### config.mk
export PLATFORM = asap7
export DESIGN_NAME = pong_ctrl
export DESIGN_NICKNAME = d
export VERILOG_FILES = /design/src/rtl/pong_ctrl.sv
export SDC_FILE = /design/constraint.sdc
export NUM_CORES = 1
export LEC_CHECK = 0
export CAP_MARGIN = 30
export CORE_MARGIN = 0.5
export CORE_UTILIZATION = 62
export CORNER = TC
export CTS_BUF_LIST = BUFx8_ASAP7_75t_R
export CTS_CLUSTER_DIAMETER = 15
export DETAILED_ROUTE_END_ITERATION = 7
export DONT_BUFFER_PORTS = 1
export PLACE_DENSITY = 0.84
export SKIP_LAST_GASP = 1
export SLEW_MARGIN = 10
export SYNTH_ARGS = -nofsm -noshare
export SYNTH_HDL_FRONTEND = slang
export SYNTH_SLANG_ARGS = --single-unit
export TNS_END_PERCENT = 5
### constraint.sdc
# times in ps, capacitances in fF
create_clock -name pix_clk -period 460 [get_ports pix_clk]
set_input_delay 23 -clock pix_clk [delete_from_list [all_inputs] [get_ports pix_clk]]
set_output_delay 23 -clock pix_clk [all_outputs]
set_load 1 [all_outputs]
### src/rtl/pong_ctrl.sv
// Frame-rate game sequencer for the 640x480 drawing path: ball/paddle motion,
// serve/play/miss sequencing on each vertical-blanking tick, and registered draw flags.
module pong_ctrl #(
  parameter int unsigned H_RES        = 640,
  parameter int unsigned V_RES        = 480,
  parameter int unsigned BALL_SIZE    = 8,
  parameter int unsigned PADDLE_X     = 16,
  parameter int unsigned PADDLE_W     = 8,
  parameter int unsigned PADDLE_H     = 64,
  parameter int unsigned BALL_SPEED   = 2,
  parameter int unsigned PADDLE_SPEED = 4,
  parameter int unsigned SERVE_FRAMES = 60
) (
  input  logic       pix_clk,
  input  logic       rst_pix_n,
  input  logic [9:0] sx,
  input  logic [9:0] sy,
  input  logic       btn_up,
  input  logic       btn_dn,
  input  logic       btn_serve,
  output logic [9:0] ball_x,
  output logic [9:0] ball_y,
  output logic [9:0] paddle_y,
  output logic       draw_ball,
  output logic       draw_paddle,
  output logic [7:0] miss_count,
  output logic       playing
);

  localparam int unsigned PW    = 10;
  localparam int unsigned AW    = 11;
  localparam int unsigned CNT_W = $clog2(SERVE_FRAMES);

  localparam logic [AW-1:0] X_MAX  = AW'(H_RES - BALL_SIZE);
  localparam logic [AW-1:0] Y_MAX  = AW'(V_RES - BALL_SIZE);
  localparam logic [AW-1:0] PY_MAX = AW'(V_RES - PADDLE_H);
  localparam logic [AW-1:0] FACE   = AW'(PADDLE_X + PADDLE_W);
  localparam logic [AW-1:0] B_SPD  = AW'(BALL_SPEED);
  localparam logic [AW-1:0] P_SPD  = AW'(PADDLE_SPEED);
  localparam logic [AW-1:0] B_SZ   = AW'(BALL_SIZE);
  localparam logic [AW-1:0] P_H    = AW'(PADDLE_H);
  localparam logic [AW-1:0] P_X    = AW'(PADDLE_X);
  localparam logic [AW-1:0] HR     = AW'(H_RES);
  localparam logic [AW-1:0] VR     = AW'(V_RES);

  localparam logic [PW-1:0] BX0 = PW'((H_RES - BALL_SIZE) / 2);
  localparam logic [PW-1:0] BY0 = PW'((V_RES - BALL_SIZE) / 2);
  localparam logic [PW-1:0] PY0 = PW'((V_RES - PADDLE_H) / 2);
  localparam logic [CNT_W-1:0] CNT_LAST = CNT_W'(SERVE_FRAMES - 1);

  typedef enum logic [1:0] {ST_SERVE, ST_PLAY, ST_MISS} state_t;

  state_t            state, state_nxt;
  logic [CNT_W-1:0]  serve_cnt, cnt_nxt;
  logic              dir_x, dir_y, dir_x_nxt, dir_y_nxt;  // dir_x 1 = right, dir_y 1 = down
  logic [PW-1:0]     bx_nxt, by_nxt, py_nxt;
  logic [7:0]        miss_nxt;
  logic [1:0]        up_sync, dn_sync, srv_sync;
  logic              frame_tick;
  logic [AW-1:0]     bx, by, py, sx_w, sy_w;
  logic              overlap_c, in_ball_c, in_paddle_c;

  assign bx   = AW'(ball_x);
  assign by   = AW'(ball_y);
  assign py   = AW'(paddle_y);
  assign sx_w = AW'(sx);
  assign sy_w = AW'(sy);

  assign overlap_c   = (by + B_SZ > py) && (by < py + P_H);
  assign in_ball_c   = (sx_w >= bx) && (sx_w < bx + B_SZ) && (sy_w >= by) && (sy_w < by + B_SZ)
                       && (sx_w < HR) && (sy_w < VR);
  assign in_paddle_c = (sx_w >= P_X) && (sx_w < FACE) && (sy_w >= py) && (sy_w < py + P_H)
                       && (sx_w < HR) && (sy_w < VR);

  // Next-state logic: everything holds except on frame_tick.
  always_comb begin
    state_nxt = state;
    cnt_nxt   = serve_cnt;
    dir_x_nxt = dir_x;
    dir_y_nxt = dir_y;
    bx_nxt    = ball_x;
    by_nxt    = ball_y;
    py_nxt    = paddle_y;
    miss_nxt  = miss_count;
    if (frame_tick) begin
      if (up_sync[1] && !dn_sync[1]) begin
        py_nxt = (py >= P_SPD) ? PW'(py - P_SPD) : '0;
      end else if (dn_sync[1] && !up_sync[1]) begin
        py_nxt = (py + P_SPD >= PY_MAX) ? PW'(PY_MAX) : PW'(py + P_SPD);
      end
      unique case (state)
        ST_SERVE: begin
          bx_nxt    = BX0;
          by_nxt    = BY0;
          dir_x_nxt = 1'b0;
          if (serve_cnt == CNT_LAST || srv_sync[1]) begin
            state_nxt = ST_PLAY;
            cnt_nxt   = '0;
          end else begin
            cnt_nxt = serve_cnt + CNT_W'(1);
          end
        end
        ST_PLAY: begin
          if (dir_x) begin
            if (bx + B_SPD >= X_MAX) begin
              bx_nxt    = PW'(X_MAX);
              dir_x_nxt = 1'b0;
            end else begin
              bx_nxt = PW'(bx + B_SPD);
            end
          end else if (bx >= FACE + B_SPD) begin
            bx_nxt = PW'(bx - B_SPD);
          end else if (bx >= FACE && overlap_c) begin
            bx_nxt    = PW'(FACE);
            dir_x_nxt = 1'b1;
          end else if (bx < B_SPD) begin
            state_nxt = ST_MISS;
          end else begin
            bx_nxt = PW'(bx - B_SPD);
          end
          if (dir_y) begin
            if (by + B_SPD >= Y_MAX) begin
              by_nxt    = PW'(Y_MAX);
              dir_y_nxt = 1'b0;
            end else begin
              by_nxt = PW'(by + B_SPD);
            end
          end else if (by <= B_SPD) begin
            by_nxt    = '0;
            dir_y_nxt = 1'b1;
          end else begin
            by_nxt = PW'(by - B_SPD);
          end
        end
        ST_MISS: begin
          if (miss_count != 8'hFF) miss_nxt = miss_count + 8'd1;
          state_nxt = ST_SERVE;
          bx_nxt    = BX0;
          by_nxt    = BY0;
          dir_x_nxt = 1'b0;
        end
        default: state_nxt = ST_SERVE;
      endcase
    end
  end

  always_ff @(posedge pix_clk or negedge rst_pix_n) begin
    if (!rst_pix_n) begin
      up_sync     <= '0;
      dn_sync     <= '0;
      srv_sync    <= '0;
      frame_tick  <= 1'b0;
      state       <= ST_SERVE;
      serve_cnt   <= '0;
      dir_x       <= 1'b0;
      dir_y       <= 1'b1;
      ball_x      <= BX0;
      ball_y      <= BY0;
      paddle_y    <= PY0;
      miss_count  <= '0;
      playing     <= 1'b0;
      draw_ball   <= 1'b0;
      draw_paddle <= 1'b0;
    end else begin
      up_sync     <= {up_sync[0], btn_up};
      dn_sync     <= {dn_sync[0], btn_dn};
      srv_sync    <= {srv_sync[0], btn_serve};
      frame_tick  <= (sx == '0) && (sy == PW'(V_RES));
      state       <= state_nxt;
      serve_cnt   <= cnt_nxt;
      dir_x       <= dir_x_nxt;
      dir_y       <= dir_y_nxt;
      ball_x      <= bx_nxt;
      ball_y      <= by_nxt;
      paddle_y    <= py_nxt;
      miss_count  <= miss_nxt;
      playing     <= (state_nxt == ST_PLAY);
      draw_ball   <= in_ball_c;
      draw_paddle <= in_paddle_c;
    end
  end

endmodule
### asap7_excerpts/config.mk
# Excerpt of asap7/config.mk
# The design's config.mk overrides what is set with ?=.
export DONT_USE_CELLS          = *x1p*_ASAP7* *xp*_ASAP7*
export DONT_USE_CELLS          += SDF* ICG*
export IO_PLACER_H             ?= M4
export IO_PLACER_V             ?= M5
export MIN_ROUTING_LAYER       ?= M2
export MIN_CLK_ROUTING_LAYER   ?= M4
export MAX_ROUTING_LAYER       ?= M7
### asap7_excerpts/tech.lef
# Excerpt of asap7/lef/asap7_tech_1x_201209.lef
LAYER M2
  TYPE ROUTING ;
  DIRECTION HORIZONTAL ;
  WIDTH 0.018 ;
  PITCH 0.045 0.036 ;
END M2
LAYER M3
  TYPE ROUTING ;
  DIRECTION VERTICAL ;
  PITCH 0.036 ;
  WIDTH 0.018 ;
END M3
LAYER M4
  TYPE ROUTING ;
  DIRECTION HORIZONTAL ;
  PITCH 0.048 ;
  WIDTH 0.024 ;
END M4
LAYER M5
  TYPE ROUTING ;
  DIRECTION VERTICAL ;
  PITCH 0.048 ;
  WIDTH 0.024 ;
END M5
LAYER M6
  TYPE ROUTING ;
  DIRECTION HORIZONTAL ;
  PITCH 0.064 ;
  WIDTH 0.032 ;
END M6
LAYER M7
  TYPE ROUTING ;
  DIRECTION VERTICAL ;
  PITCH 0.064 ;
  WIDTH 0.032 ;
  TYPE ROUTING ;
  DIRECTION VERTICAL ;
END M7
# Excerpt of asap7/lef/asap7sc7p5t_28_R_1x_220121a.lef
SITE asap7sc7p5t
  CLASS CORE ;
  SIZE 0.054 BY 0.270 ;
END asap7sc7p5t
### asap7_excerpts/setRC.tcl
# Excerpt of asap7/setRC.tcl
# kohm/um and fF/um, for estimates until the routed wires are extracted.
set_layer_rc -layer M2 -resistance 4.62311E-02 -capacitance 1.84542E-01
set_layer_rc -layer M3 -resistance 3.63251E-02 -capacitance 1.53955E-01
set_layer_rc -layer M4 -resistance 2.03083E-02 -capacitance 1.89434E-01
set_layer_rc -layer M5 -resistance 1.93005E-02 -capacitance 1.71593E-01
set_layer_rc -layer M6 -resistance 1.18619E-02 -capacitance 1.76146E-01
set_layer_rc -layer M7 -resistance 1.25311E-02 -capacitance 1.47030E-01
set_wire_rc -signal -resistance 3.23151E-02 -capacitance 1.73323E-01
set_wire_rc -clock -resistance 5.13971E-02 -capacitance 1.44549E-01
### asap7_excerpts/cells.lib
/* Excerpt of the cell library that the flow read, with its values unchanged. Cells: for some kinds
   of gate, the type with the most instances after synthesis of run 1. It also covers part of the
   worst setup path after layout of run 1. Delay tables are given for some arcs of that path. Where
   several tables fit an arc's edges, the slowest sets its delay; tables that set no delay on this
   path are left out. Further tables are examples, with their first few index points only. Units and
   nominal conditions, the same in each file, are given once. Everything else is left out. */
/* asap7/lib/NLDM/asap7sc7p5t_AO_RVT_TT_nldm_211120.lib.gz */
library (asap7sc7p5t_AO_RVT_TT_nldm_211120) {
  delay_model : table_lookup;
  capacitive_load_unit (1,ff);
  leakage_power_unit : "1pW";
  time_unit : "1ps";
  voltage_unit : "1V";
  nom_temperature : 25;
  nom_voltage : 0.7;
  operating_conditions (PVT_0P7V_25C) {
    process : 1;
    temperature : 25;
    voltage : 0.7;
  }
  lu_table_template (delay_template_7x7_x1) {
    variable_1 : input_net_transition;
    variable_2 : total_output_net_capacitance;
  }
  power_lut_template (power_template_7x7_x1) {
    variable_1 : input_transition_time;
    variable_2 : total_output_net_capacitance;
  }
  cell (AO21x1_ASAP7_75t_R) {
    area : 0.08748;
    leakage_power () {
      value : 121.333;
    }
    pin (Y) {
      direction : output;
      function : "(A1 * A2) + (B)";
      internal_power () {
        related_pin : "B";
        when : "(!A1 * !A2)";
        rise_power (power_template_7x7_x1) {
          index_1 ("5, 10");
          index_2 ("0.72, 1.44, 2.88");
          values ( \
            "0.101072, 0.105126, 0.108445", \
            "0.096912, 0.100737, 0.104178" \
          );
        }
      }
    }
    pin (A1) {
      direction : input;
      capacitance : 0.556025;
      rise_capacitance : 0.556025;
      fall_capacitance : 0.547479;
    }
    pin (A2) {
      direction : input;
      capacitance : 0.57002;
      rise_capacitance : 0.57002;
      fall_capacitance : 0.56961;
    }
    pin (B) {
      direction : input;
      capacitance : 0.570737;
      rise_capacitance : 0.56451;
      fall_capacitance : 0.570737;
    }
  }
  cell (AO221x1_ASAP7_75t_R) {
    area : 0.1458;
    pin (Y) {
      direction : output;
      function : "(A1 * A2) + (B1 * B2) + (C)";
      timing () {
        related_pin : "B1";
        timing_sense : positive_unate;
        timing_type : combinational;
        when : "(A1 * !A2 * B2 * !C)";
        cell_fall (delay_template_7x7_x1) {
          index_1 ("5, 10, 20, 40, 80, 160, 320");
          index_2 ("0.72, 1.44, 2.88, 5.76, 11.52, 23.04, 46.08");
          values ( \
            "26.8855, 30.4785, 36.3988, 46.6858, 65.8025, 103.277, 177.973", \
            "28.1389, 31.7204, 37.649, 47.9072, 67.0472, 104.522, 179.218", \
            "30.8034, 34.3809, 40.309, 50.6063, 69.7396, 107.217, 181.914", \
            "36.5942, 40.2273, 46.1038, 56.44, 75.547, 113.018, 187.709", \
            "44.5394, 48.2305, 54.4412, 64.9621, 84.3403, 121.848, 196.551", \
            "55.5984, 59.5933, 65.8996, 76.4503, 95.9521, 133.813, 208.627", \
            "70.2186, 74.693, 81.4212, 92.3524, 111.792, 149.34, 224.652" \
          );
        }
      }
    }
    pin (A1) {
      direction : input;
      capacitance : 0.47191;
      rise_capacitance : 0.464921;
      fall_capacitance : 0.47191;
    }
    pin (A2) {
      direction : input;
      capacitance : 0.437606;
      rise_capacitance : 0.435392;
      fall_capacitance : 0.437606;
    }
    pin (B1) {
      direction : input;
      capacitance : 0.517836;
      rise_capacitance : 0.517645;
      fall_capacitance : 0.517836;
    }
    pin (B2) {
      direction : input;
      capacitance : 0.484954;
      rise_capacitance : 0.484954;
      fall_capacitance : 0.479405;
    }
    pin (C) {
      direction : input;
      capacitance : 0.481658;
      rise_capacitance : 0.475252;
      fall_capacitance : 0.481658;
    }
  }
}
/* asap7/lib/NLDM/asap7sc7p5t_INVBUF_RVT_TT_nldm_220122.lib.gz */
library (asap7sc7p5t_INVBUF_RVT_TT_nldm_211120) {
  lu_table_template (delay_template_7x7_x1) {
    variable_1 : input_net_transition;
    variable_2 : total_output_net_capacitance;
  }
  cell (INVx1_ASAP7_75t_R) {
    area : 0.04374;
    leakage_power () {
      value : 51.1588;
    }
    pin (Y) {
      direction : output;
      function : "!A";
      timing () {
        related_pin : "A";
        timing_sense : negative_unate;
        timing_type : combinational;
        cell_rise (delay_template_7x7_x1) {
          index_1 ("5, 10, 20, 40, 80, 160, 320");
          index_2 ("0.72, 1.44, 2.88, 5.76, 11.52, 23.04, 46.08");
          values ( \
            "6.90715, 9.84125, 15.5755, 26.9756, 49.6911, 95.0852, 185.841", \
            "8.69936, 11.6159, 17.3129, 28.738, 51.4415, 96.774, 187.526", \
            "11.5932, 15.2686, 21.1646, 32.4575, 55.0418, 100.506, 191.151", \
            "15.6899, 20.6986, 28.2361, 39.9619, 62.513, 107.798, 198.791", \
            "21.0838, 28.1233, 38.7407, 54.3196, 77.9532, 123.03, 213.516", \
            "28.5652, 38.3047, 53.061, 74.7708, 106.1, 154.007, 243.749", \
            "38.8422, 52.0426, 72.259, 102.852, 146.785, 210.057, 305.864" \
          );
        }
      }
    }
    pin (A) {
      direction : input;
      capacitance : 0.619928;
      rise_capacitance : 0.619928;
      fall_capacitance : 0.619647;
    }
  }
}
/* asap7/lib/NLDM/asap7sc7p5t_SEQ_RVT_TT_nldm_220123.lib */
library (asap7sc7p5t_SEQ_RVT_TT_nldm_220123) {
  power_lut_template (passive_power_template_7x1) {
    variable_1 : input_transition_time;
  }
  cell (DFFASRHQNx1_ASAP7_75t_R) {
    area : 0.37908;
    leakage_power () {
      value : 288.555;
    }
    pin (QN) {
      direction : output;
      function : "IQN";
    }
    pin (CLK) {
      direction : input;
      capacitance : 0.462899;
      rise_capacitance : 0.462899;
      fall_capacitance : 0.461096;
      internal_power () {
        when : "(!D * !RESETN * !SETN * !QN)";
        rise_power (passive_power_template_7x1) {
          index_1 ("5, 10");
          values ( \
            "0.267014, 0.264108" \
          );
        }
      }
    }
    pin (D) {
      direction : input;
      capacitance : 0.561679;
      rise_capacitance : 0.561679;
      fall_capacitance : 0.558755;
    }
    pin (RESETN) {
      direction : input;
      capacitance : 0.73979;
      rise_capacitance : 0.73979;
      fall_capacitance : 0.737324;
    }
    pin (SETN) {
      direction : input;
      capacitance : 1.07945;
      rise_capacitance : 1.07724;
      fall_capacitance : 1.07945;
    }
    ff (IQN,IQNN) {
      clear : "!SETN";
      clocked_on : "CLK";
      next_state : "!D";
      preset : "!RESETN";
    }
  }
}
== Use of the excerpt's cells after synthesis of run 1 ==
{| class="wikitable"
|+ Instances and area
! cell type !! count !! total area (sq um)
|-
| AO21x1 || 69 || 6.036
|-
| INVx1 || 66 || 2.887
|-
| DFFASRHQNx1 || 54 || 20.470
|-
| AO221x1 || 10 || 1.458
|-
| types not in the excerpt (37) || 409 || 43.419
|-
| all cells || 608 || 74.271
|}

== Worst setup path after layout of run 1, arc by arc ==
Loads are pin plus wire capacitance. Wire resistance can move a delay away from a plain table lookup.

* Path type: register -> register
* Launch clock arrival: 49.7 ps

{| class="wikitable"
|+ Arc by arc
! cell type !! pins !! edge in and out !! input wire delay (ps) !! slew at the input (ps) !! load (fF) !! arc delay (ps)
|-
| DFFASRHQNx1 || CLK -> QN || rise -> fall || 0.0 || 19.9 || 9.74 || 100.3
|-
| INVx1 || A -> Y || fall -> rise || 0.4 || 86.2 || 3.33 || 42.2
|-
| OA211x2 || A1 -> Y || rise -> rise || 0.2 || 50.6 || 0.93 || 37.0
|-
| AOI211x1 || A2 -> Y || rise -> fall || 0.1 || 12.6 || 2.44 || 27.2
|-
| AO221x1 || B1 -> Y || fall -> fall || 0.2 || 43.6 || 0.55 || 36.5
|-
| OA211x2 || C -> Y || fall -> fall || 0.0 || 11.5 || 0.68 || 37.0
|-
| OA211x2 || A1 -> Y || fall -> fall || 0.1 || 12.8 || 2.61 || 36.6
|-
| OR5x1 || C -> Y || fall -> fall || 0.3 || 19.8 || 1.80 || 52.4
|-
| OAI22x1 || B1 -> Y || fall -> rise || 0.2 || 25.6 || 0.89 || 17.9
|}

* Arrival time: 438.3 ps
* Required time: 489.5 ps
* Setup slack: 51.2 ps

==> impl_metrics.py, run 1 <==
metrics = {
    "run_status": {
        "status": "completed",
    },
    "clock_tree": {
        "htree_num_levels": 2,
        "cts_buffer_depth": 2,
        "postCtsSetupRepairBufs": 0,
        "clock_latency_ps": 50,
        "cts.clk_slew.worst_paths_ps": 21,
        "cts.sinks": 54,
        "cts-root-buf": "BUFx8",
        "numCtsBuffers": 5,
        "cts_tree": "built",
    },
    "critical_path": {
        "worstSetupStartpointType": "flip-flop",
        "path_delay_family": "compound AO/OA/AOI/OAI gates",
        "worst-endpoint-required_ps": 489,
        "worstSetupStartpoint": "ball_y[2]",
        "path_cells": "INVx1 > OA211x2 > AOI211x1 > AO221x1 > OA211x2 > OA211x2 > OR5x1 > OAI22x1",
        "reg2regPathDepth": 8,
        "end_kind": "flip-flop",
        "path_class": "reg -> reg",
        "cp_common_cell": "OA211x2",
        "endpoint": "dir_x",
        "crit_path_max_fanout": 13,
        "critPathSlowestCell": "DFFASRHQNx1",
        "crit_arrival_ps": 438,
        "rrSetupSlack_ps": 51,
        "r2r-end": "dir_x",
        "worst_path_largest_cell_delay_ps": 100,
        "path_depth": 8,
        "crit_buf_inv": 1,
        "reg2reg_from": "ball_y[2]",
    },
    "timing": {
        "worst_slack_ps": 51.2,
        "rsz0062_at_grt": "no",
        "setup_viol": 0,
        "slew_headroom_pct": 63.0,
        "worstMarginPinSlew_ps": 119,
        "slew_violations": 0,
        "finalHoldViolations": 0,
        "max_freq_mhz": 2450,
        "period_minus_slack_ps": 409,
        "clock_skew_ps": 3.26,
        "timing.final.crit_share_pct": 88.9,
        "tns_ps": 0,
    },
    "floorplanning": {
        "ios": 66,
        "coreArea_um2": 117,
        "die-area_um2": 143,
        "start_util_pct": 63.4,
        "die_x_um": 11.9,
        "fp.dieH_um": 11.9,
        "rows": 40,
    },
    "drt": {
        "routed-wl-m3_um": 827,
        "drt_pass1_iterations": 4,
        "viasPerCell": 8.04,
        "routed_wl_um": 1600,
        "ant_nets": 0,
        "m2Wirelength_um": 512,
        "m4WireLength_um": 232,
        "wl_per_cell_um": 2.16,
        "vias": 5949,
        "route.detailed.drc": 0,
        "first_iter_violations": 215,
    },
    "global_routing": {
        "grt_usage_pct": 13.9,
        "grt_max_degree": 38,
        "grt_pass1_wl_um": 2550,
        "overflow": 0,
        "grt_pass1_vias": 5411,
    },
    "power_and_ir_drop": {
        "power.internal_mw": 0.130,
        "p_switching_mw": 0.0636,
        "pwr-share-comb_pct": 13.2,
        "p_leak_nw": 71.3,
        "peakVddDrop_mv": 1.80,
        "power_mw": 0.194,
        "pwr-share-seq_pct": 41.7,
        "power_density_nw_per_um2": 2450,
        "switching_share_pct": 32.7,
        "clkPwrFrac_pct": 45.1,
    },
    "finish": {
        "drive_gt1_share_pct": 29.8,
        "area.growth.synth_to_final_pct": 6.85,
        "nets": 686,
        "post-route-util_pct": 67.7,
        "register_area_um2": 20.5,
        "multi_input_area_um2": 46.8,
        "nFillCells": 655,
        "num_antenna_cells": 0,
    },
    "synth": {
        "yosys_most_used_dff": "DFFASRHQNx1",
        "synth-warning-count": 1,
        "synth_seq_cells": 54,
        "yosysSeqAreaShare_pct": 27.6,
        "yosys.cell_types.count": 41,
        "ys_async_sr_fraction_pct": 100,
        "syn_area_um2": 74.3,
        "synthCells": 608,
        "avgSynthCellArea_um2": 0.122,
    },
    "min_path": {
        "hp-class": "in -> reg",
    },
    "placed_design": {
        "gp_congestion": 0.564,
        "portBuffers": 0,
        "dp_hpwl_um": 1170,
        "dp_slack_ps": 58.0,
    },
    "run": {
        "maxCapViolations": 0,
    },
}
[metal layers]
layer / GRT usage (%) / part of all wire (%) / vias to the layer above
M7: 0 / 0 / -
M6: 0 / 0 / 0
M5: 2.14 / 1.8 / 0
M4: 3.60 / 14 / 43
M3: 29.5 / 52 / 463
M2: 32.5 / 32 / 3227
M1: - / - / 2216
[metrics by stage]
step / cells / instance area (um^2) / hold slack (ps)
2_1_floorplan: 664 / 76.7 / -3.67
3_3_place_gp: 714 / 76.8 / 2.79
3_5_place_dp: 714 / 76.8 / 0.517
4_1_cts: 740 / 79.4 / 5.17
5_1_grt: 740 / 79.4 / 2.85
6_report: 740 / 79.4 / 5.12
[power by group through the flow]
| stage | registers, mW | clock network, mW | logic (mW) |
|---|---|---|---|
| 6_report | 0.0809 | 0.0875 | 0.0257 |
| 5_1_grt | 0.0809 | 0.0910 | 0.0271 |
| 4_1_cts | 0.0810 | 0.0880 | 0.0253 |
| 3_5_place_dp | 0.0834 | 0 | 0.0196 |
| 3_3_place_gp | 0.0834 | 0 | 0.0192 |
| 2_1_floorplan | 0.0835 | 0 | 0.0207 |
[worst min path at each step]
stage,from,endpoint,slack [ps],cells after the start
after floorplan,rst_pix_n,ball_x[2],-4,0
after global placement,rst_pix_n,paddle_y[4],3,0
after detailed placement,rst_pix_n,paddle_y[4],0.5,0
after CTS,btn_serve,srv_sync[0],5,3
after global routing,btn_serve,srv_sync[0],3,3
final,btn_serve,srv_sync[0],5,3
[state kept, by name (all words and copies together) (netlist names)]
register / cells
dir_x: 1
up_sync: 2
dn_sync: 2
draw_ball: 1
ball_y: 9
dir_y: 1
paddle_y: 8
srv_sync: 2
frame_tick: 1
draw_paddle: 1
ball_x: 9
miss_count: 8
state: 2
playing: 1
serve_cnt: 6
[synth_stat cells (all sizes together) (3+ instances only)]
master,instances,share of area [%]
AND2,23,2.7
AND3,30,3.5
AND4,17,2.3
AND5,3,0.47
AO21,69,8.1
AO22,9,1.6
AO221,10,2.0
AO32,11,1.7
AOI21,12,1.9
AOI211,4,0.94
AOI22,6,1.2
BUF,48,5.1
DFFASRHQN,54,28
INV,70,4.2
MAJ,17,3.0
NAND2,19,2.2
NOR2,17,2.0
OA21,29,4.0
OA211,19,3.0
OA22,3,0.59
OA31,4,1.2
OAI21,16,2.5
OAI22,6,1.2
OR2,25,2.9
OR3,38,4.5
OR4,8,1.1
OR5,7,1.1
XNOR2,20,4.3
XOR2,5,1.1
[cell families (layout without fill, tap and decap cells)]
kind of cell	count (synthesis)	in the layout	share of synthesized area, %
AO/OA/AOI/OAI	202	202	30.9
XOR/XNOR	25	25	5.42
adder cells (fa/ha/maj)	18	18	3.28
buffers and inverters	118	114	9.32
flip-flops	54	54	27.6
other	2	58	0.118
AND/OR/NAND/NOR	189	189	23.4
[final cells by class]
class / count / area share [%]
inverters: 70 / 3.93
clock buffers: 5 / 1.10
flip-flops and latches: 54 / 25.8
multi-input cells: 434 / 59.0
repair buffers: 37 / 3.86
tie cells: 58 / 3.20
clock inverters: 2 / 0.220
well taps: 80 / 2.94
[layout by cell type (no fill, tap or decap), drive strengths merged, types with 23 or more instances in the layout]
| master | netlist | final |
|---|---|---|
| AND3 | 30 | 30 |
| BUF | 48 | 42 |
| OA21 | 29 | 29 |
| OR2 | 25 | 25 |
| AO21 | 69 | 69 |
| OR3 | 38 | 38 |
| TIEHI | 1 | 54 |
| INV | 70 | 72 |
| AND2 | 23 | 23 |
| DFFASRHQN | 54 | 54 |
[timing repair]
action | 4_1_cts | 5_1_grt
hold endpoints to repair | 59 | 0
hold buffers | 19 | 0
setup endpoints to repair | 0 | 0
[worst register-to-register path, delay by kind of cell (launching register included)]
| family | cells | stage delay (ps) |
|---|---|---|
| AND/OR/NAND/NOR | 1 | 53 |
| flip-flops | 1 | 100 |
| AO/OA/AOI/OAI | 6 | 193 |
| buffers and inverters | 1 | 43 |
No activity file was read; power rests on OpenSTA's default activity.
==> run 2, diff against run 1 <==
==> constraint.sdc (replaced) <==
# times in ps, capacitances in fF
create_clock -name pix_clk -period 460 [get_ports pix_clk]
set_input_delay 92 -clock pix_clk [delete_from_list [all_inputs] [get_ports pix_clk]]
set_output_delay 92 -clock pix_clk [all_outputs]
set_load 1 [all_outputs]
==> run 2 against run 1 <==
Compared with the run above:
- setup slack better by 14 ps
- cell area decreased by 1.3%
- total power rose by 1.5%
- count of clock-buffer cells in the layout increased by 1
- sequential share of layout area rose by 0.33 points
- maximum frequency is 3.5% higher
- first-iteration DRC count fell by 21%
- register-to-register slack better by 14 ps
- critical path depth increased by 2
- largest power group unchanged
- sequential power is essentially flat
- via count is essentially flat
- largest cell class unchanged
- clock skew rose by 0.84 ps
==> impl_metrics.py, run 2 (synthesis results as in run 1) <==
metrics = {
    "run_status": {
        "status": "completed",
    },
    "timing": {
        "worstMarginPinSlew_ps": 120,
        "tns_ps": 0,
        "finalHoldViolations": 0,
        "timing.final.crit_share_pct": 85.9,
        "max_freq_mhz": 2530,
        "slew_headroom_pct": 62.4,
        "clock_skew_ps": 4.11,
        "slew_violations": 0,
        "period_minus_slack_ps": 395,
        "rsz0062_at_grt": "no",
        "setup_viol": 0,
    },
    "drt": {
        "m4WireLength_um": 228,
        "m2Wirelength_um": 512,
        "route.detailed.drc": 0,
        "ant_nets": 0,
        "first_iter_violations": 170,
        "wl_per_cell_um": 2.15,
        "drt_pass1_iterations": 4,
        "viasPerCell": 8.22,
        "vias": 5945,
        "routed-wl-m3_um": 785,
        "routed_wl_um": 1560,
    },
    "clock_tree": {
        "hold_buffers": 0,
        "numCtsBuffers": 5,
        "cts_tree": "built",
        "postCtsSetupRepairBufs": 0,
        "htree_num_levels": 2,
        "cts.sinks": 54,
        "cts-root-buf": "BUFx8",
        "cts_resized": 0,
        "cts_buffer_depth": 2,
        "cts.clk_slew.worst_paths_ps": 22,
        "clock_latency_ps": 52,
    },
    "finish": {
        "layout_common_cells": "AO21x1 (69), INVx1 (66), DFFASRHQNx1 (54), TIEHIx1 (54), OR3x1 (38)",
        "num_antenna_cells": 0,
        "layout_commonest_cell": "AO21x1",
        "top_regs": "ball_x (9), ball_y (9)",
        "area.growth.synth_to_final_pct": 5.50,
        "drive_gt1_share_pct": 28.0,
        "nets": 668,
    },
    "power_and_ir_drop": {
        "power_density_nw_per_um2": 2520,
        "p_leak_nw": 70.1,
        "peakVddDrop_mv": 2.30,
        "power_mw": 0.197,
    },
    "floorplanning": {
        "rows": 40,
        "ios": 66,
        "start_util_pct": 63.4,
        "die_x_um": 11.9,
        "die-area_um2": 143,
        "fp.dieH_um": 11.9,
        "coreArea_um2": 117,
    },
    "critical_path": {
        "crit_path_max_fanout": 12,
        "rrSetupSlack_ps": 65,
        "reg2reg_from": "ball_y[5]",
        "end_kind": "flip-flop",
        "reg2regPathDepth": 10,
        "worst-endpoint-required_ps": 494,
        "r2r-end": "ball_x[2]",
        "path_class": "reg -> reg",
        "crit_arrival_ps": 429,
        "worstSetupStartpointType": "flip-flop",
    },
    "placed_design": {
        "portBuffers": 0,
        "gp_congestion": 0.563,
        "dp_hpwl_um": 1170,
    },
    "global_routing": {
        "grt_usage_pct": 13.6,
        "grt_pass1_wl_um": 2530,
        "grt_max_degree": 55,
        "grt_pass1_vias": 5338,
        "overflow": 0,
    },
    "run": {
        "maxCapViolations": 0,
    },
    "min_path": {
        "hp-class": "in -> async",
    },
}
[run 2: cell type report]
| class | count | area, um^2 |
|---|---|---|
| multi-input combinational | 434 | 46.8 |
| clock inverter | 2 | 0.394 |
| clock buffer | 6 | 1.05 |
| inverter | 70 | 3.12 |
| tap | 80 | 2.33 |
| tie | 58 | 2.54 |
| timing repair buffer | 19 | 1.66 |
| fill | 643 | 38.9 |
| sequential | 54 | 20.5 |
[run 2: worst max path at each step]
| stage | slack (ps) | start | to |
|---|---|---|---|
| after CTS | 70 | ball_y[5] | ball_x[2] |
| after floorplan | 61 | ball_y[6] | ball_x[2] |
| final | 65 | ball_y[5] | ball_x[2] |
| after global placement | 81 | ball_y[6] | ball_x[2] |
| after global routing | 55 | ball_y[5] | ball_x[2] |
| after detailed placement | 75 | ball_y[5] | ball_x[2] |
[run 2: metrics by stage]
stage | std cells | area [um^2] | hold WS, ps | util [%] | worst slack, ps
detailed placement | 715 | 76.9 | 47.5 | 65.6 | 75.4
finish | 723 | 78.4 | 13.8 | 66.8 | 65.0
global placement | 715 | 76.9 | 47.0 | 65.6 | 80.6
floorplan | 664 | 76.7 | 46.6 | - | 61.3
global route | 723 | 78.4 | 11.9 | 66.8 | 54.6
CTS | 723 | 78.4 | 12.6 | 66.8 | 70.2
[run 2: power by group]
group          switching (mW)  internal (mW)
registers            0.000678         0.0802
clock network          0.0493         0.0471
logic                  0.0112        0.00856
total                  0.0612          0.136
[run 2: per-layer routing]
layer	vias to the layer above	track usage, %	share of wire (%)
M1	2180	-	-
M2	3194	32.5	33
M3	529	28.5	50
M4	42	3.40	15
M5	0	1.87	2.0
M6	0	0	0
M7	-	0	0
[run 2: worst max-delay path: stages, from the launching register on]
cell	delay (ps)
DFFASRHQNx1	64
OR4x2	69
OR2x2	34
INVx1	15
FAx1	42
INVx1	14
AND3x1	30
AND3x1	29
OR2x2	24
OA31x2	26
OA31x2	26
